==> src/rtl/spi_ram_pkg.sv <==
// ---------------------------------------------------------------------------
// spi_ram_pkg
// Shared definitions for the SPI-attached RAM block.
//   opcode_t : command opcodes carried in din[9:8]
//   state_t  : transmit state machine encoding
//   TX_BEATS : number of cycles tx_valid stays high per read
//   BEAT_W   : width of the beat counter that spans TX_BEATS
// ---------------------------------------------------------------------------
package spi_ram_pkg;

    typedef enum logic [1:0] {
        WR_ADDR = 2'b00,
        WR_DATA = 2'b01,
        RD_ADDR = 2'b10,
        RD_DATA = 2'b11
    } opcode_t;

    typedef enum logic {
        IDLE = 1'b0,
        SEND = 1'b1
    } state_t;

    localparam int TX_BEATS = 8;
    localparam int BEAT_W   = 3;

endpackage

==> src/rtl/spi_ram_array.sv <==
// ---------------------------------------------------------------------------
// spi_ram_array
// Single-port byte storage with synchronous write and registered read.
// Accesses to addresses >= MEM_DEPTH are dropped on write and read back as
// 8'h00. Only the read-data register is reset; the storage itself is not.
// Assumes MEM_DEPTH <= 2**ADDR_SIZE.
//
// Parameters:
//   MEM_DEPTH : number of 8-bit words
//   ADDR_SIZE : width of the incoming address
// Ports:
//   clk   in   clock, rising edge
//   rst_n in   asynchronous active-low reset of the read register
//   en    in   access strobe for this cycle
//   we    in   1 = write wdata, 0 = read into rdata
//   addr  in   word address
//   wdata in   write data
//   rdata out  registered read data, held until the next read
// ---------------------------------------------------------------------------
module spi_ram_array #(
    parameter int MEM_DEPTH = 256,
    parameter int ADDR_SIZE = 8
) (
    input  logic                 clk,
    input  logic                 rst_n,
    input  logic                 en,
    input  logic                 we,
    input  logic [ADDR_SIZE-1:0] addr,
    input  logic [7:0]           wdata,
    output logic [7:0]           rdata
);

    localparam int IDX_W = (MEM_DEPTH > 1) ? $clog2(MEM_DEPTH) : 1;

    logic [7:0]       mem [MEM_DEPTH];
    logic             in_range;
    logic [IDX_W-1:0] idx;

    // The upper address bits are used only for the range check; the array
    // itself is indexed by the low bits once the address is known valid.
    assign in_range = (32'(addr) < 32'(MEM_DEPTH));
    assign idx      = addr[IDX_W-1:0];

    // Storage write port: out-of-range writes are silently discarded so they
    // can never alias onto a real word through the truncated index.
    always_ff @(posedge clk) begin
        if (en && we && in_range) begin
            mem[idx] <= wdata;
        end
    end

    // Registered read port: only a read updates rdata, so the value stays
    // put through writes and idle cycles until the next read.
    always_ff @(posedge clk or negedge rst_n) begin
        if (!rst_n) begin
            rdata <= 8'h00;
        end else if (en && !we) begin
            rdata <= in_range ? mem[idx] : 8'h00;
        end
    end

endmodule

==> src/rtl/spi_ram.sv <==
// ---------------------------------------------------------------------------
// spi_ram
// RAM behind an SPI slave. Each rx_valid episode carries one 10-bit command:
// din[9:8] opcode, din[7:0] payload. Opcodes set the write address, write a
// byte, set the read address, or read a byte out. A read presents dout and
// holds tx_valid high for TX_BEATS cycles so the slave can shift it out.
//
// Optional feature (compile-time macro RAM_AUTO_INC_EN): when defined, the
// write address advances after each write and the read address after each
// started read, wrapping from MEM_DEPTH-1 to 0.
//
// Parameters:
//   MEM_DEPTH : number of 8-bit words
//   ADDR_SIZE : address width, taken from din[ADDR_SIZE-1:0]
// Ports:
//   clk      in   clock, rising edge
//   rst_n    in   asynchronous active-low reset
//   din      in   command word {opcode, payload}
//   rx_valid in   din valid; may stay high for several cycles
//   dout     out  read data for serialisation
//   tx_valid out  dout valid, high for TX_BEATS cycles per read
// ---------------------------------------------------------------------------
module spi_ram
    import spi_ram_pkg::*;
#(
    parameter int MEM_DEPTH = 256,
    parameter int ADDR_SIZE = 8
) (
    input  logic       clk,
    input  logic       rst_n,
    input  logic [9:0] din,
    input  logic       rx_valid,
    output logic [7:0] dout,
    output logic       tx_valid
);

    opcode_t               opcode;
    logic [ADDR_SIZE-1:0]  payload_addr;
    logic                  rx_valid_d;
    logic                  accept;
    logic                  wr_en;
    logic                  rd_en;
    logic [ADDR_SIZE-1:0]  wr_addr;
    logic [ADDR_SIZE-1:0]  rd_addr;
    logic [ADDR_SIZE-1:0]  mem_addr;
    state_t                state;
    logic [BEAT_W-1:0]     beat;

    assign opcode       = opcode_t'(din[9:8]);
    assign payload_addr = din[ADDR_SIZE-1:0];

    // A command is taken only on the rising edge of rx_valid, so a slave
    // that holds rx_valid for several cycles still issues one command.
    assign accept = rx_valid && !rx_valid_d;
    assign wr_en  = accept && (opcode == WR_DATA);
    assign rd_en  = accept && (opcode == RD_DATA) && (state == IDLE);

    // Writes and reads can never coincide since one command is accepted per
    // cycle, so a single shared address port is enough.
    assign mem_addr = wr_en ? wr_addr : rd_addr;
    assign tx_valid = (state == SEND);

    // Delayed copy of rx_valid used for the edge detect above.
    always_ff @(posedge clk or negedge rst_n) begin
        if (!rst_n) begin
            rx_valid_d <= 1'b0;
        end else begin
            rx_valid_d <= rx_valid;
        end
    end

`ifdef RAM_AUTO_INC_EN
    localparam logic [ADDR_SIZE-1:0] LAST_ADDR = ADDR_SIZE'(MEM_DEPTH - 1);

    logic [ADDR_SIZE-1:0] wr_addr_inc;
    logic [ADDR_SIZE-1:0] rd_addr_inc;

    // Next sequential addresses, wrapping at the top of the populated range.
    assign wr_addr_inc = (wr_addr == LAST_ADDR) ? '0 : wr_addr + ADDR_SIZE'(1);
    assign rd_addr_inc = (rd_addr == LAST_ADDR) ? '0 : rd_addr + ADDR_SIZE'(1);

    // Address registers: explicit loads from the address opcodes, plus a
    // post-increment after every write and every read that actually starts.
    always_ff @(posedge clk or negedge rst_n) begin
        if (!rst_n) begin
            wr_addr <= '0;
            rd_addr <= '0;
        end else if (accept) begin
            case (opcode)
                WR_ADDR: wr_addr <= payload_addr;
                WR_DATA: wr_addr <= wr_addr_inc;
                RD_ADDR: rd_addr <= payload_addr;
                RD_DATA: if (state == IDLE) rd_addr <= rd_addr_inc;
                default: ;
            endcase
        end
    end
`else
    // Address registers: only the address opcodes move them.
    always_ff @(posedge clk or negedge rst_n) begin
        if (!rst_n) begin
            wr_addr <= '0;
            rd_addr <= '0;
        end else if (accept) begin
            case (opcode)
                WR_ADDR: wr_addr <= payload_addr;
                RD_ADDR: rd_addr <= payload_addr;
                default: ;
            endcase
        end
    end
`endif

    // Transmit FSM: a read in IDLE starts SEND with the beat counter at 0;
    // SEND lasts TX_BEATS cycles. Reads arriving during SEND are ignored
    // (rd_en already excludes them), other commands proceed untouched.
    always_ff @(posedge clk or negedge rst_n) begin
        if (!rst_n) begin
            state <= IDLE;
            beat  <= '0;
        end else begin
            case (state)
                IDLE: begin
                    if (rd_en) begin
                        state <= SEND;
                        beat  <= '0;
                    end
                end
                SEND: begin
                    if (beat == BEAT_W'(TX_BEATS - 1)) begin
                        state <= IDLE;
                    end else begin
                        beat <= beat + BEAT_W'(1);
                    end
                end
                default: state <= IDLE;
            endcase
        end
    end

    spi_ram_array #(
        .MEM_DEPTH (MEM_DEPTH),
        .ADDR_SIZE (ADDR_SIZE)
    ) u_array (
        .clk   (clk),
        .rst_n (rst_n),
        .en    (wr_en || rd_en),
        .we    (wr_en),
        .addr  (mem_addr),
        .wdata (din[7:0]),
        .rdata (dout)
    );

endmodule

==> config.mk <==
export PLATFORM = asap7
export DESIGN_NAME = spi_ram
export DESIGN_NICKNAME = d
export VERILOG_FILES = /design/src/rtl/spi_ram_pkg.sv /design/src/rtl/spi_ram_array.sv /design/src/rtl/spi_ram.sv
export SDC_FILE = /design/constraint.sdc
export NUM_CORES = 2
export LEC_CHECK = 0
export BUFFER_PORTS_ARGS = -buffer_cell BUFx2_ASAP7_75t_R
export CAP_MARGIN = 30
export CELL_PAD_IN_SITES_DETAIL_PLACEMENT = 0
export CELL_PAD_IN_SITES_GLOBAL_PLACEMENT = 1
export CORE_MARGIN = 1
export CORE_UTILIZATION = 30
export CORNER = TC
export CTS_CLUSTER_SIZE = 30
export DETAILED_ROUTE_END_ITERATION = 8
export PLACE_DENSITY = 0.62
export SLEW_MARGIN = 0
export SYNTH_ARGS = -nofsm -noshare
export SYNTH_HDL_FRONTEND = slang
export SYNTH_SLANG_ARGS = --single-unit
==> constraint.sdc <==
# times in ps, capacitances in fF
create_clock -name clk -period 480 [get_ports clk]
set_input_delay 24 -clock clk [delete_from_list [all_inputs] [get_ports clk]]
set_output_delay 24 -clock clk [all_outputs]
set_load 2 [all_outputs]
==> asap7_excerpts/config.mk <==
# From asap7/config.mk (excerpt)
# A value set with ?= is a default, which the design's own settings replace.
export DONT_USE_CELLS          = *x1p*_ASAP7* *xp*_ASAP7*
export DONT_USE_CELLS          += SDF* ICG*
export IO_PLACER_H             ?= M4
export IO_PLACER_V             ?= M5
export MIN_ROUTING_LAYER       ?= M2
export MIN_CLK_ROUTING_LAYER   ?= M4
export MAX_ROUTING_LAYER       ?= M7
==> asap7_excerpts/tech.lef <==
# From asap7/lef/asap7_tech_1x_201209.lef (excerpt)
LAYER M2
  TYPE ROUTING ;
  DIRECTION HORIZONTAL ;
  WIDTH 0.018 ;
  PITCH 0.045 0.036 ;
END M2
LAYER M3
  TYPE ROUTING ;
  DIRECTION VERTICAL ;
  PITCH 0.036 ;
  WIDTH 0.018 ;
END M3
LAYER M4
  TYPE ROUTING ;
  DIRECTION HORIZONTAL ;
  PITCH 0.048 ;
  WIDTH 0.024 ;
END M4
LAYER M5
  TYPE ROUTING ;
  DIRECTION VERTICAL ;
  PITCH 0.048 ;
  WIDTH 0.024 ;
END M5
LAYER M6
  TYPE ROUTING ;
  DIRECTION HORIZONTAL ;
  PITCH 0.064 ;
  WIDTH 0.032 ;
END M6
LAYER M7
  TYPE ROUTING ;
  DIRECTION VERTICAL ;
  PITCH 0.064 ;
  WIDTH 0.032 ;
  TYPE ROUTING ;
  DIRECTION VERTICAL ;
END M7
# From asap7/lef/asap7sc7p5t_28_R_1x_220121a.lef (excerpt)
SITE asap7sc7p5t
  CLASS CORE ;
  SIZE 0.054 BY 0.270 ;
END asap7sc7p5t
==> asap7_excerpts/setRC.tcl <==
# From asap7/setRC.tcl (excerpt)
# Resistance in kohm and capacitance in fF, per um of wire. Final timing uses extracted values instead.
set_layer_rc -layer M2 -resistance 4.62311E-02 -capacitance 1.84542E-01
set_layer_rc -layer M3 -resistance 3.63251E-02 -capacitance 1.53955E-01
set_layer_rc -layer M4 -resistance 2.03083E-02 -capacitance 1.89434E-01
set_layer_rc -layer M5 -resistance 1.93005E-02 -capacitance 1.71593E-01
set_layer_rc -layer M6 -resistance 1.18619E-02 -capacitance 1.76146E-01
set_layer_rc -layer M7 -resistance 1.25311E-02 -capacitance 1.47030E-01
set_wire_rc -signal -resistance 3.23151E-02 -capacitance 1.73323E-01
set_wire_rc -clock -resistance 5.13971E-02 -capacitance 1.44549E-01
==> asap7_excerpts/cells.lib <==
/* An excerpt, not the whole library; the values are those that the flow read. Cells: for some kinds
   of gate, the type with the most instances after synthesis. It also covers part of the worst setup
   path after layout. Some of that path's arcs have their delay table, with only the index points
   near the path's slews and loads. Of an arc's conditions, only those that set its delay on the
   path are kept. Further tables are examples, with their first few index points only. All files
   have the units and conditions of the first. Other cells, attributes and tables are omitted. */
/* asap7/lib/NLDM/asap7sc7p5t_AO_RVT_TT_nldm_211120.lib.gz */
library (asap7sc7p5t_AO_RVT_TT_nldm_211120) {
  delay_model : table_lookup;
  capacitive_load_unit (1,ff);
  leakage_power_unit : "1pW";
  time_unit : "1ps";
  voltage_unit : "1V";
  nom_temperature : 25;
  nom_voltage : 0.7;
  operating_conditions (PVT_0P7V_25C) {
    process : 1;
    temperature : 25;
    voltage : 0.7;
  }
  cell (AO21x1_ASAP7_75t_R) {
    area : 0.08748;
    leakage_power () {
      value : 121.333;
    }
    pin (Y) {
      direction : output;
      function : "(A1 * A2) + (B)";
    }
    pin (A1) {
      direction : input;
      capacitance : 0.556025;
    }
    pin (A2) {
      direction : input;
      capacitance : 0.57002;
    }
    pin (B) {
      direction : input;
      capacitance : 0.570737;
    }
  }
}
/* asap7/lib/NLDM/asap7sc7p5t_INVBUF_RVT_TT_nldm_220122.lib.gz */
library (asap7sc7p5t_INVBUF_RVT_TT_nldm_211120) {
  lu_table_template (delay_template_7x7_x1) {
    variable_1 : input_net_transition;
    variable_2 : total_output_net_capacitance;
  }
  cell (BUFx6f_ASAP7_75t_R) {
    area : 0.1458;
    pin (Y) {
      direction : output;
      function : "A";
      timing () {
        related_pin : "A";
        timing_sense : positive_unate;
        timing_type : combinational;
        cell_fall (delay_template_7x7_x1) {
          index_1 ("10, 20, 40, 80, 160");
          index_2 ("5.76, 11.52");
          values ( \
            "19.9362, 23.7036", \
            "23.4789, 27.2467", \
            "29.6023, 33.501", \
            "38.1133, 42.1747", \
            "49.6562, 54.0969" \
          );
        }
      }
    }
    pin (A) {
      direction : input;
      capacitance : 1.20287;
    }
  }
}
/* asap7/lib/NLDM/asap7sc7p5t_OA_RVT_TT_nldm_211120.lib.gz */
library (asap7sc7p5t_OA_RVT_TT_nldm_211120) {
  lu_table_template (delay_template_7x7_x1) {
    variable_1 : input_net_transition;
    variable_2 : total_output_net_capacitance;
  }
  cell (OA211x2_ASAP7_75t_R) {
    area : 0.11664;
    pin (Y) {
      direction : output;
      function : "(A1 * B * C) + (A2 * B * C)";
      timing () {
        related_pin : "C";
        timing_sense : positive_unate;
        timing_type : combinational;
        when : "(A1 * A2 * B)";
        cell_fall (delay_template_7x7_x1) {
          index_1 ("10, 20, 40");
          index_2 ("1.44, 2.88, 5.76");
          values ( \
            "38.6479, 42.7264, 49.1665", \
            "42.104, 46.1781, 52.5883", \
            "49.774, 53.8421, 60.2916" \
          );
        }
      }
    }
    pin (A1) {
      direction : input;
      capacitance : 0.488092;
    }
    pin (A2) {
      direction : input;
      capacitance : 0.516908;
    }
    pin (B) {
      direction : input;
      capacitance : 0.393812;
    }
    pin (C) {
      direction : input;
      capacitance : 0.404454;
    }
  }
  cell (OA21x2_ASAP7_75t_R) {
    area : 0.10206;
    leakage_power () {
      value : 177.822;
    }
    pin (Y) {
      direction : output;
      function : "(A1 * B) + (A2 * B)";
    }
    pin (A1) {
      direction : input;
      capacitance : 0.554684;
    }
    pin (A2) {
      direction : input;
      capacitance : 0.584891;
    }
    pin (B) {
      direction : input;
      capacitance : 0.572654;
    }
  }
}
/* asap7/lib/NLDM/asap7sc7p5t_SEQ_RVT_TT_nldm_220123.lib */
library (asap7sc7p5t_SEQ_RVT_TT_nldm_220123) {
  power_lut_template (passive_power_template_7x1) {
    variable_1 : input_transition_time;
  }
  cell (DFFHQNx1_ASAP7_75t_R) {
    area : 0.2916;
    leakage_power () {
      value : 229.737;
    }
    pin (QN) {
      direction : output;
      function : "IQN";
    }
    pin (CLK) {
      direction : input;
      capacitance : 0.474736;
      internal_power () {
        when : "(!D * !QN)";
        fall_power (passive_power_template_7x1) {
          index_1 ("5, 10");
          values ( \
            "0.573837, 0.570405" \
          );
        }
      }
    }
    pin (D) {
      direction : input;
      capacitance : 0.558822;
    }
    ff (IQN,IQNN) {
      clocked_on : "CLK";
      next_state : "!D";
    }
  }
}
/* asap7/lib/NLDM/asap7sc7p5t_SIMPLE_RVT_TT_nldm_211120.lib.gz */
library (asap7sc7p5t_SIMPLE_RVT_TT_nldm_211120) {
  lu_table_template (delay_template_7x7_x1) {
    variable_1 : input_net_transition;
    variable_2 : total_output_net_capacitance;
  }
  cell (AND3x1_ASAP7_75t_R) {
    area : 0.08748;
    pin (Y) {
      direction : output;
      function : "(A * B * C)";
      timing () {
        related_pin : "B";
        timing_sense : positive_unate;
        timing_type : combinational;
        cell_fall (delay_template_7x7_x1) {
          index_1 ("5, 10, 20");
          index_2 ("0.72, 1.44");
          values ( \
            "14.5214, 17.1845", \
            "16.3601, 19.0343", \
            "19.7583, 22.4385" \
          );
        }
      }
    }
    pin (A) {
      direction : input;
      capacitance : 0.589755;
    }
    pin (B) {
      direction : input;
      capacitance : 0.553015;
    }
    pin (C) {
      direction : input;
      capacitance : 0.55229;
    }
  }
  cell (NAND2x1_ASAP7_75t_R) {
    area : 0.08748;
    leakage_power () {
      value : 91.2355;
    }
    pin (Y) {
      direction : output;
      function : "(!A) + (!B)";
    }
    pin (A) {
      direction : input;
      capacitance : 0.990183;
    }
    pin (B) {
      direction : input;
      capacitance : 0.990331;
    }
  }
  cell (NAND2x2_ASAP7_75t_R) {
    area : 0.1458;
    pin (Y) {
      direction : output;
      function : "(!A) + (!B)";
      timing () {
        related_pin : "A";
        timing_sense : negative_unate;
        timing_type : combinational;
        cell_fall (delay_template_7x7_x1) {
          index_1 ("40, 80, 160");
          index_2 ("2.88, 5.76");
          values ( \
            "16.1821, 21.4643", \
            "20.2998, 27.0578", \
            "24.8894, 34.2498" \
          );
        }
      }
    }
    pin (A) {
      direction : input;
      capacitance : 1.92205;
    }
    pin (B) {
      direction : input;
      capacitance : 2.03952;
    }
  }
  cell (OR4x2_ASAP7_75t_R) {
    area : 0.11664;
    pin (Y) {
      direction : output;
      function : "(A) + (B) + (C) + (D)";
      timing () {
        related_pin : "D";
        timing_sense : positive_unate;
        timing_type : combinational;
        cell_fall (delay_template_7x7_x1) {
          index_1 ("20, 40");
          index_2 ("2.88, 5.76, 11.52");
          values ( \
            "53.0483, 60.4721, 72.4576", \
            "56.423, 63.8221, 75.8434" \
          );
        }
      }
    }
    pin (A) {
      direction : input;
      capacitance : 0.594252;
    }
    pin (B) {
      direction : input;
      capacitance : 0.551577;
    }
    pin (C) {
      direction : input;
      capacitance : 0.548324;
    }
    pin (D) {
      direction : input;
      capacitance : 0.565738;
    }
  }
}
---- Yosys cells after proc, flatten, opt, wreduce, memory -nomap -nowiden ----
Memory sizes are Yosys's and may differ from the RTL's. A register that Yosys moved wholly into a read port is not among the register bits.
Index checks and enable logic that the tools add are counted.
Widths: inputs -> output; s select.
word-level totals
  memories kept ........................... 1
  register bits ........................... 21
  output and inout bits ................... 9
  RAM bits ................................ 2,048
  word-level logic and storage cells ...... 37
memories
  name         depth  bits a word  read ports  clocked after Yosys merged registers in  wr ports  RTL line             text
  u_array.mem  256    8            1           1                                        1         spi_ram_array.sv:35  logic [7:0] mem [MEM_DEPTH];
cells by class
  mux-type cells .......................... 9
  reduce and logical (&&, ||, !) cells .... 14
  add/sub/neg operators ................... 1
  bitwise operators ....................... 1
  equal/unequal tests ..................... 6
operators with widths
  kind                 count
  $mux 8               1
  $logic_and 1x1->1    6
  $mux 3               2
  $pmux 3 s2           1
  $reduce_and 2->1     3
  $eq 2x2->1 const B   2
  $mux 1               4
  $ne 2x2->1 const B   2
  $add 3x1->3 const B  1
  $eq 3x3->1 const B   1
  $logic_not 1->1      3
  $eq 2x1->1 const B   1
  $logic_not 2->1      1
  $pmux 1 s2           1
  $logic_or 1x1->1     1
  $not 1->1            1

---- Longest topological paths before layout ----
  word-level depth ........................ 8
  depth in mapped cells ................... 15
  mapped depth without buffers ............ 9

---- By module ----
A second synthesis with hierarchy kept.
second synthesis, totals
  cell total of the unflattened synthesis .. 11,406
  area, all modules ....................... 1,409.463 um^2
modules (own cells, without submodules)
  module         cells each  area each (um^2)  times used  sequential area each (um^2)
  spi_ram_array  11,294      1,393.556         1           600.229
  spi_ram        112         15.907            1           7.961

---- Worst setup path before layout ----
No wires, ideal clock.
  path type ............................... reg2reg
  start point ............................. register wr_addr[1]
  end point ............................... register u_array.rdata[2] (read register of u_array.mem)
  required time ........................... 461.0 ps
  arrival ................................. 437.5 ps
  setup slack ............................. 23.5 ps
  period minus slack after synthesis ...... 456.5 ps
  stages on the path, launching flop included .. 12
  library setup time ...................... 19.0 ps
  cell sequence ........................... DFFASRHQNx1 INVx1 OR4x1 AO221x1 BUFx2 BUFx2 BUFx2 OA33x2 OA211x2 OAI22x1 OA31x2 OA31x2
on the way
  cells in the longest elaborated chain, start to end .. 1
ends and longest elaborated chain
  item                    RTL line             text
  start, declared         spi_ram.sv:43        logic [ADDR_SIZE-1:0] wr_addr;
  start signal, assigned  spi_ram.sv:106       WR_ADDR: wr_addr <= payload_addr;
  $mux 8                  spi_ram.sv:60        assign mem_addr = wr_en ? wr_addr : rd_addr;
  end, declared           spi_ram_array.sv:30  output logic [7:0] rdata
Every way passes these cells.
A chain may end at the register's enable or synchronous reset.

---- Worst setup path in the final report ----
  start point ............................. register rx_valid_d
  end point ............................... register u_array.rdata[3] (read register of u_array.mem)
on the way
  cells in the longest elaborated chain, start to end .. 6
  elaborated cells on any way between the ends .. 9
  classes of those cells .................. mux: 1; reduce/logical: 8
ends and longest elaborated chain
  item                            RTL line             text
  start, declared                 spi_ram.sv:39        logic rx_valid_d;
  start signal, assigned          spi_ram.sv:68        rx_valid_d <= rx_valid;
  $logic_not 1->1 (*)             spi_ram.sv:54        assign accept = rx_valid && !rx_valid_d;
  $logic_and 1x1->1 (*)           spi_ram.sv:54
  $logic_and 1x1->1 (2 in a row)  spi_ram.sv:56        assign rd_en = accept && (opcode == RD_DATA) && (state == IDLE);
  $logic_or 1x1->1                spi_ram.sv:147       .en (wr_en || rd_en),
  $logic_and 1x1->1               spi_ram_array.sv:57  end else if (en && !we) begin
Mark *: on every way between the ends. The rest lies on a longest branch, timed or not.

---- Use of the excerpt's cells after synthesis ----
instances and area
  cell              count   total area (um^2)
  DFFHQNx1          2,048   597.197
  OA21x2            1,538   156.968
  AO21x1            1,481   129.558
  NAND2x1           1,424   124.572
  AND3x1            758     66.310
  OA211x2           196     22.861
  NAND2x2           2       0.292
  BUFx6f            1       0.146
  OR4x2             1       0.117
  other types (34)  3,313   319.215
  all cells         10,762  1,417.234

---- Cell delays on the worst setup path of the routed design ----
Loads are pin plus wire capacitance. Wire resistance can move a delay away from a plain table lookup.
launch
  path type ............................... reg2reg
  launch clock arrival .................... 130.3 ps
arcs
  cell         arc        transitions   input wire delay (ps)  input slew (ps)  fanout  output load (fF)  cell delay (ps)
  DFFASRHQNx1  CLK -> QN  rise -> rise  0.0                    16.7             3       4.40              76.3
  NAND2x2      A -> Y     rise -> fall  0.3                    53.9             5       4.37              20.4
  OR4x2        D -> Y     fall -> fall  0.3                    23.8             5       7.32              64.0
  BUFx10       A -> Y     fall -> fall  0.9                    39.3             18      28.86             35.1
  BUFx6f       A -> Y     fall -> fall  29.6                   95.6             8       6.36              40.7
  BUFx6f       A -> Y     fall -> fall  0.3                    15.3             16      10.91             24.7
  AND3x1       B -> Y     fall -> fall  0.8                    18.4             1       0.58              18.7
  OA33x2       A2 -> Y    fall -> fall  0.0                    7.8              1       0.56              38.3
  OA211x2      C -> Y     fall -> fall  0.0                    13.6             1       1.97              41.2
  OA22x2       A2 -> Y    fall -> fall  0.5                    17.7             1       2.26              30.4
  AOI21x1      A1 -> Y    fall -> rise  0.4                    15.2             1       0.72              12.1
  OR5x1        A -> Y     rise -> rise  0.1                    19.5             1       4.95              37.7
  OA31x2       A2 -> Y    rise -> rise  2.5                    50.9             1       0.65              37.0
end of the path
  arrival ................................. 642.6 ps
  required time ........................... 589.5 ps
  setup slack ............................. -53.1 ps

==> reports/results.tsv <==
metric	value	unit
worst vdd rail ir drop	0.00526	V
gate count after technology mapping	10800	
global-route wire length before repair	62100	µm
share of total power in combinational logic	21.9	%
hpwl dp	30500	µm
TritonCTS clock tree	built	
fraction of power consumed by the clock network	37.3	%
clock edge transition at the registers on the reported setup and hold paths	17	ps
initial cell density of the core	30.1	%
Crit Path Max Fanout	18	
post-synthesis cell area	0.00142	mm²
vias in the first global route	88500	
final-report setup violation count	8	
Root Buffer	BUFx16f_ASAP7_75t_R	
global-route usage over all layers	10.3	%
final clock skew	18.1	ps
time the worst path needs with I/O delays and setup	533	ps
residual overflow from global routing	0	
switching share of power	27.7	%
post-route fraction of the period consumed by the critical path	111	%
Fin. Hold Viols	0	
mean cell area of the mapped netlist	0.132	µm²
final net count	11000	
Highest Clock Rate	1880	MHz
fraction of synthesized cell area taken by the top area cell type	42.1	%
number of routed nets with antenna violations	0	
die extent in y	70.7	µm
endpoint type of the worst setup path	register	
most common cell after layout, fill and taps aside	DFFHQNx1_ASAP7_75t_R	
Bufs on Longest Clock Path	4	
routed length on M3	21700	µm
area of placed instances	0.00148	mm²
switching power summed over all nets	3.68	mW
number of flip-flops and latches in the synthesized netlist	2077	
sum of internal, switching and leakage power	13.3	mW
maximum number of pins on one net before global-route repair	70	
Via Count	107000	
Arrival @ worst endpoint	643	ps
critical path class	reg -> reg	
total clock sinks	2077	
number of diodes	0	
class of the most critical hold timing path	in -> reg	
commonest cells after routing, fill and taps aside	DFFHQNx1_ASAP7_75t_R, OA21x2_ASAP7_75t_R, AO21x1_ASAP7_75t_R, NAND2x1_ASAP7_75t_R, NOR2x1_ASAP7_75t_R	
drt drc	0	
total routed wirelength	45500	µm
leading post-synthesis cells by cell area	DFFHQNx1_ASAP7_75t_R, OA21x2_ASAP7_75t_R, AO21x1_ASAP7_75t_R	
area of the core region	0.00471	mm²
failing checks	slew limit, setup timing	
Max-cap violations	0	
number of placed instances, taps included	11500	
clock latency on the worst-skew pair	141	ps
unrepaired setup endpoints after global routing	yes	
Slew @ Worst Pin	321	ps
Die Footprint	0.00500	mm²
critical path startpoint category	register	
number of cell rows	254	
headroom to the max-slew limit	-0.406	%
Fillers	20400	
number of distinct standard cells referenced by the synthesized netlist	43	
Register-to-Register Setup Slack	-53	ps
part of the total power dissipated in sequential elements	40.8	%
number of iterations in the first detailed-routing pass	5	
internal power summed over all cells	9.59	mW
fin area	0.00157	mm²
final weighted congestion of routability-driven global placement	0.609	
number of DRC markers in iteration 0	2640	
Leakage	1700	nW
sequential-to-total area share from yosys stat	42.9	%
total routed wire length on the M2 layer	18200	µm
Chip Width	70.7	µm
dominant cell type by area after synthesis	DFFHQNx1_ASAP7_75t_R	
Top FF cell, synth	DFFHQNx1_ASAP7_75t_R	
Final Slew Violations	4	
minimum setup slack in the final design	-53.1	ps
Critical Path RT	589	ps
result of the run	finished, violations left	
average routed wire per standard cell	3.84	µm
fraction of registers with async set or reset after synthesis	1.40	%
Port Buffers	21	
number of clock buffers inserted by TritonCTS	121	
DR vias/cell	9.01	
H-Tree Level Count	3	
Cell Pwr Density	8450	mW/mm²
final cell count without fillers	11800	
wire length on M4	4650	µm
I/O pin cnt	22	
Ys Warns	1	
ratio of cells with drive above 1 in the final layout	33.0	%
layout overhead on the synthesized area	10.8	%
-- final timing paths --
| check | startpoint | endpoint | depth (start not counted) |
|---|---|---|---|
| worst max-delay path | rx_valid_d | u_array.rdata[3] | 12 |
| worst min-delay path | din[4] | u_array.mem[213][4] | 6 |
| min in group asynchronous | rst_n | u_array.rdata[1] | 8 |
| worst max register to register | rx_valid_d | u_array.rdata[3] | 12 |
| max in group asynchronous | rst_n | rd_addr[3] | 8 |
| worst min register to register | u_array.mem[123][4] | u_array.mem[123][4] | 2 |
-- cells by family after synthesis --
kind of cell	share of synthesized area, %
buf+inv	6.33
flops	42.9
simple gates	21.9
compound gates	28.9
other cells	0.00309
-- state kept, by name, summed over array words and instances (netlist names) --
name,cells
beat,3
u_array.mem,2048
u_array.rdata,8
rd_addr,8
rx_valid_d,1
tx_valid,1
wr_addr,8
-- synth_stat cells, drive strengths merged (47+ instances only) --
cell / count
OR3: 159
BUF: 1082
AND3: 758
OA22: 51
OA211: 196
OAI22: 76
NAND2: 1426
DFFHQN: 2048
NOR2: 898
OA33: 149
AO21: 1481
OA21: 1538
INV: 216
AOI21: 47
AO221: 62
OAI21: 52
AND2: 190
-- power groups by stage --
stage / sequential, mW / combinational (mW) / clock [mW]
final: 5.42 / 2.90 / 4.95
after global routing: 5.41 / 2.97 / 5.13
after CTS: 5.43 / 2.84 / 4.97
after detailed placement: 5.59 / 2.73 / 0
after global placement: 5.59 / 2.74 / 0
after floorplan: 5.58 / 1.82 / 0
-- routing by layer --
layer / GRT usage, % / vias up / share of wire, %
M7: 0.0634 / - / 0.070
M6: 0.0293 / 4 / 0.042
M5: 1.40 / 8 / 2.0
M4: 2.72 / 508 / 10
M3: 20.9 / 6839 / 48
M2: 25.0 / 61500 / 40
M1: - / 37700 / -
-- critical path: stages (launching register included) --
cell and delay, ps:
DFFASRHQNx1_ASAP7_75t_R 76, NAND2x2_ASAP7_75t_R 20, OR4x2_ASAP7_75t_R 64, BUFx10_ASAP7_75t_R 35
BUFx6f_ASAP7_75t_R 41, BUFx6f_ASAP7_75t_R 25, AND3x1_ASAP7_75t_R 19, OA33x2_ASAP7_75t_R 38
OA211x2_ASAP7_75t_R 41, OA22x2_ASAP7_75t_R 30, AOI21x1_ASAP7_75t_R 12, OR5x1_ASAP7_75t_R 38
OA31x2_ASAP7_75t_R 37
-- per-stage QoR --
| stage | hold slack [ps] | util, % | TNS (ps) | setup slack (ps) |
|---|---|---|---|---|
| 6_report | 26.4 | 33.3 | -351 | -53.1 |
| 5_1_grt | 13.3 | 33.3 | -436 | -58.0 |
| 4_1_cts | 1.54 | 33.2 | -271 | -40.3 |
| 3_5_place_dp | 40.6 | 31.4 | -469 | -70.3 |
| 3_3_place_gp | 40.7 | 31.4 | -406 | -67.6 |
| 2_1_floorplan | 2.84 | - | 0 | 23.5 |
-- what timing repair did --
action                     in CTS  in global routing
setup endpoints to repair     247                716
hold endpoints to repair     1081                  0
setup buffers                  56                 12
pin swaps                      47                 44
gates cloned                    3                  7
hold buffers                   60                  0
-- layout make-up --
class | instances | area (µm²) | share of cell area [%]
multi-input combinational | 7389 | 724 | 46.1
sequential | 2077 | 608 | 38.7
timing repair buffer | 1134 | 137 | 8.70
clock buffer | 185 | 63.5 | 4.05
tap | 764 | 22.3 | 1.42
inverter | 216 | 9.56 | 0.609
clock inverter | 37 | 5.02 | 0.319
tie | 29 | 1.27 | 0.0808
Note: power is estimated with default switching activity, not from simulation.
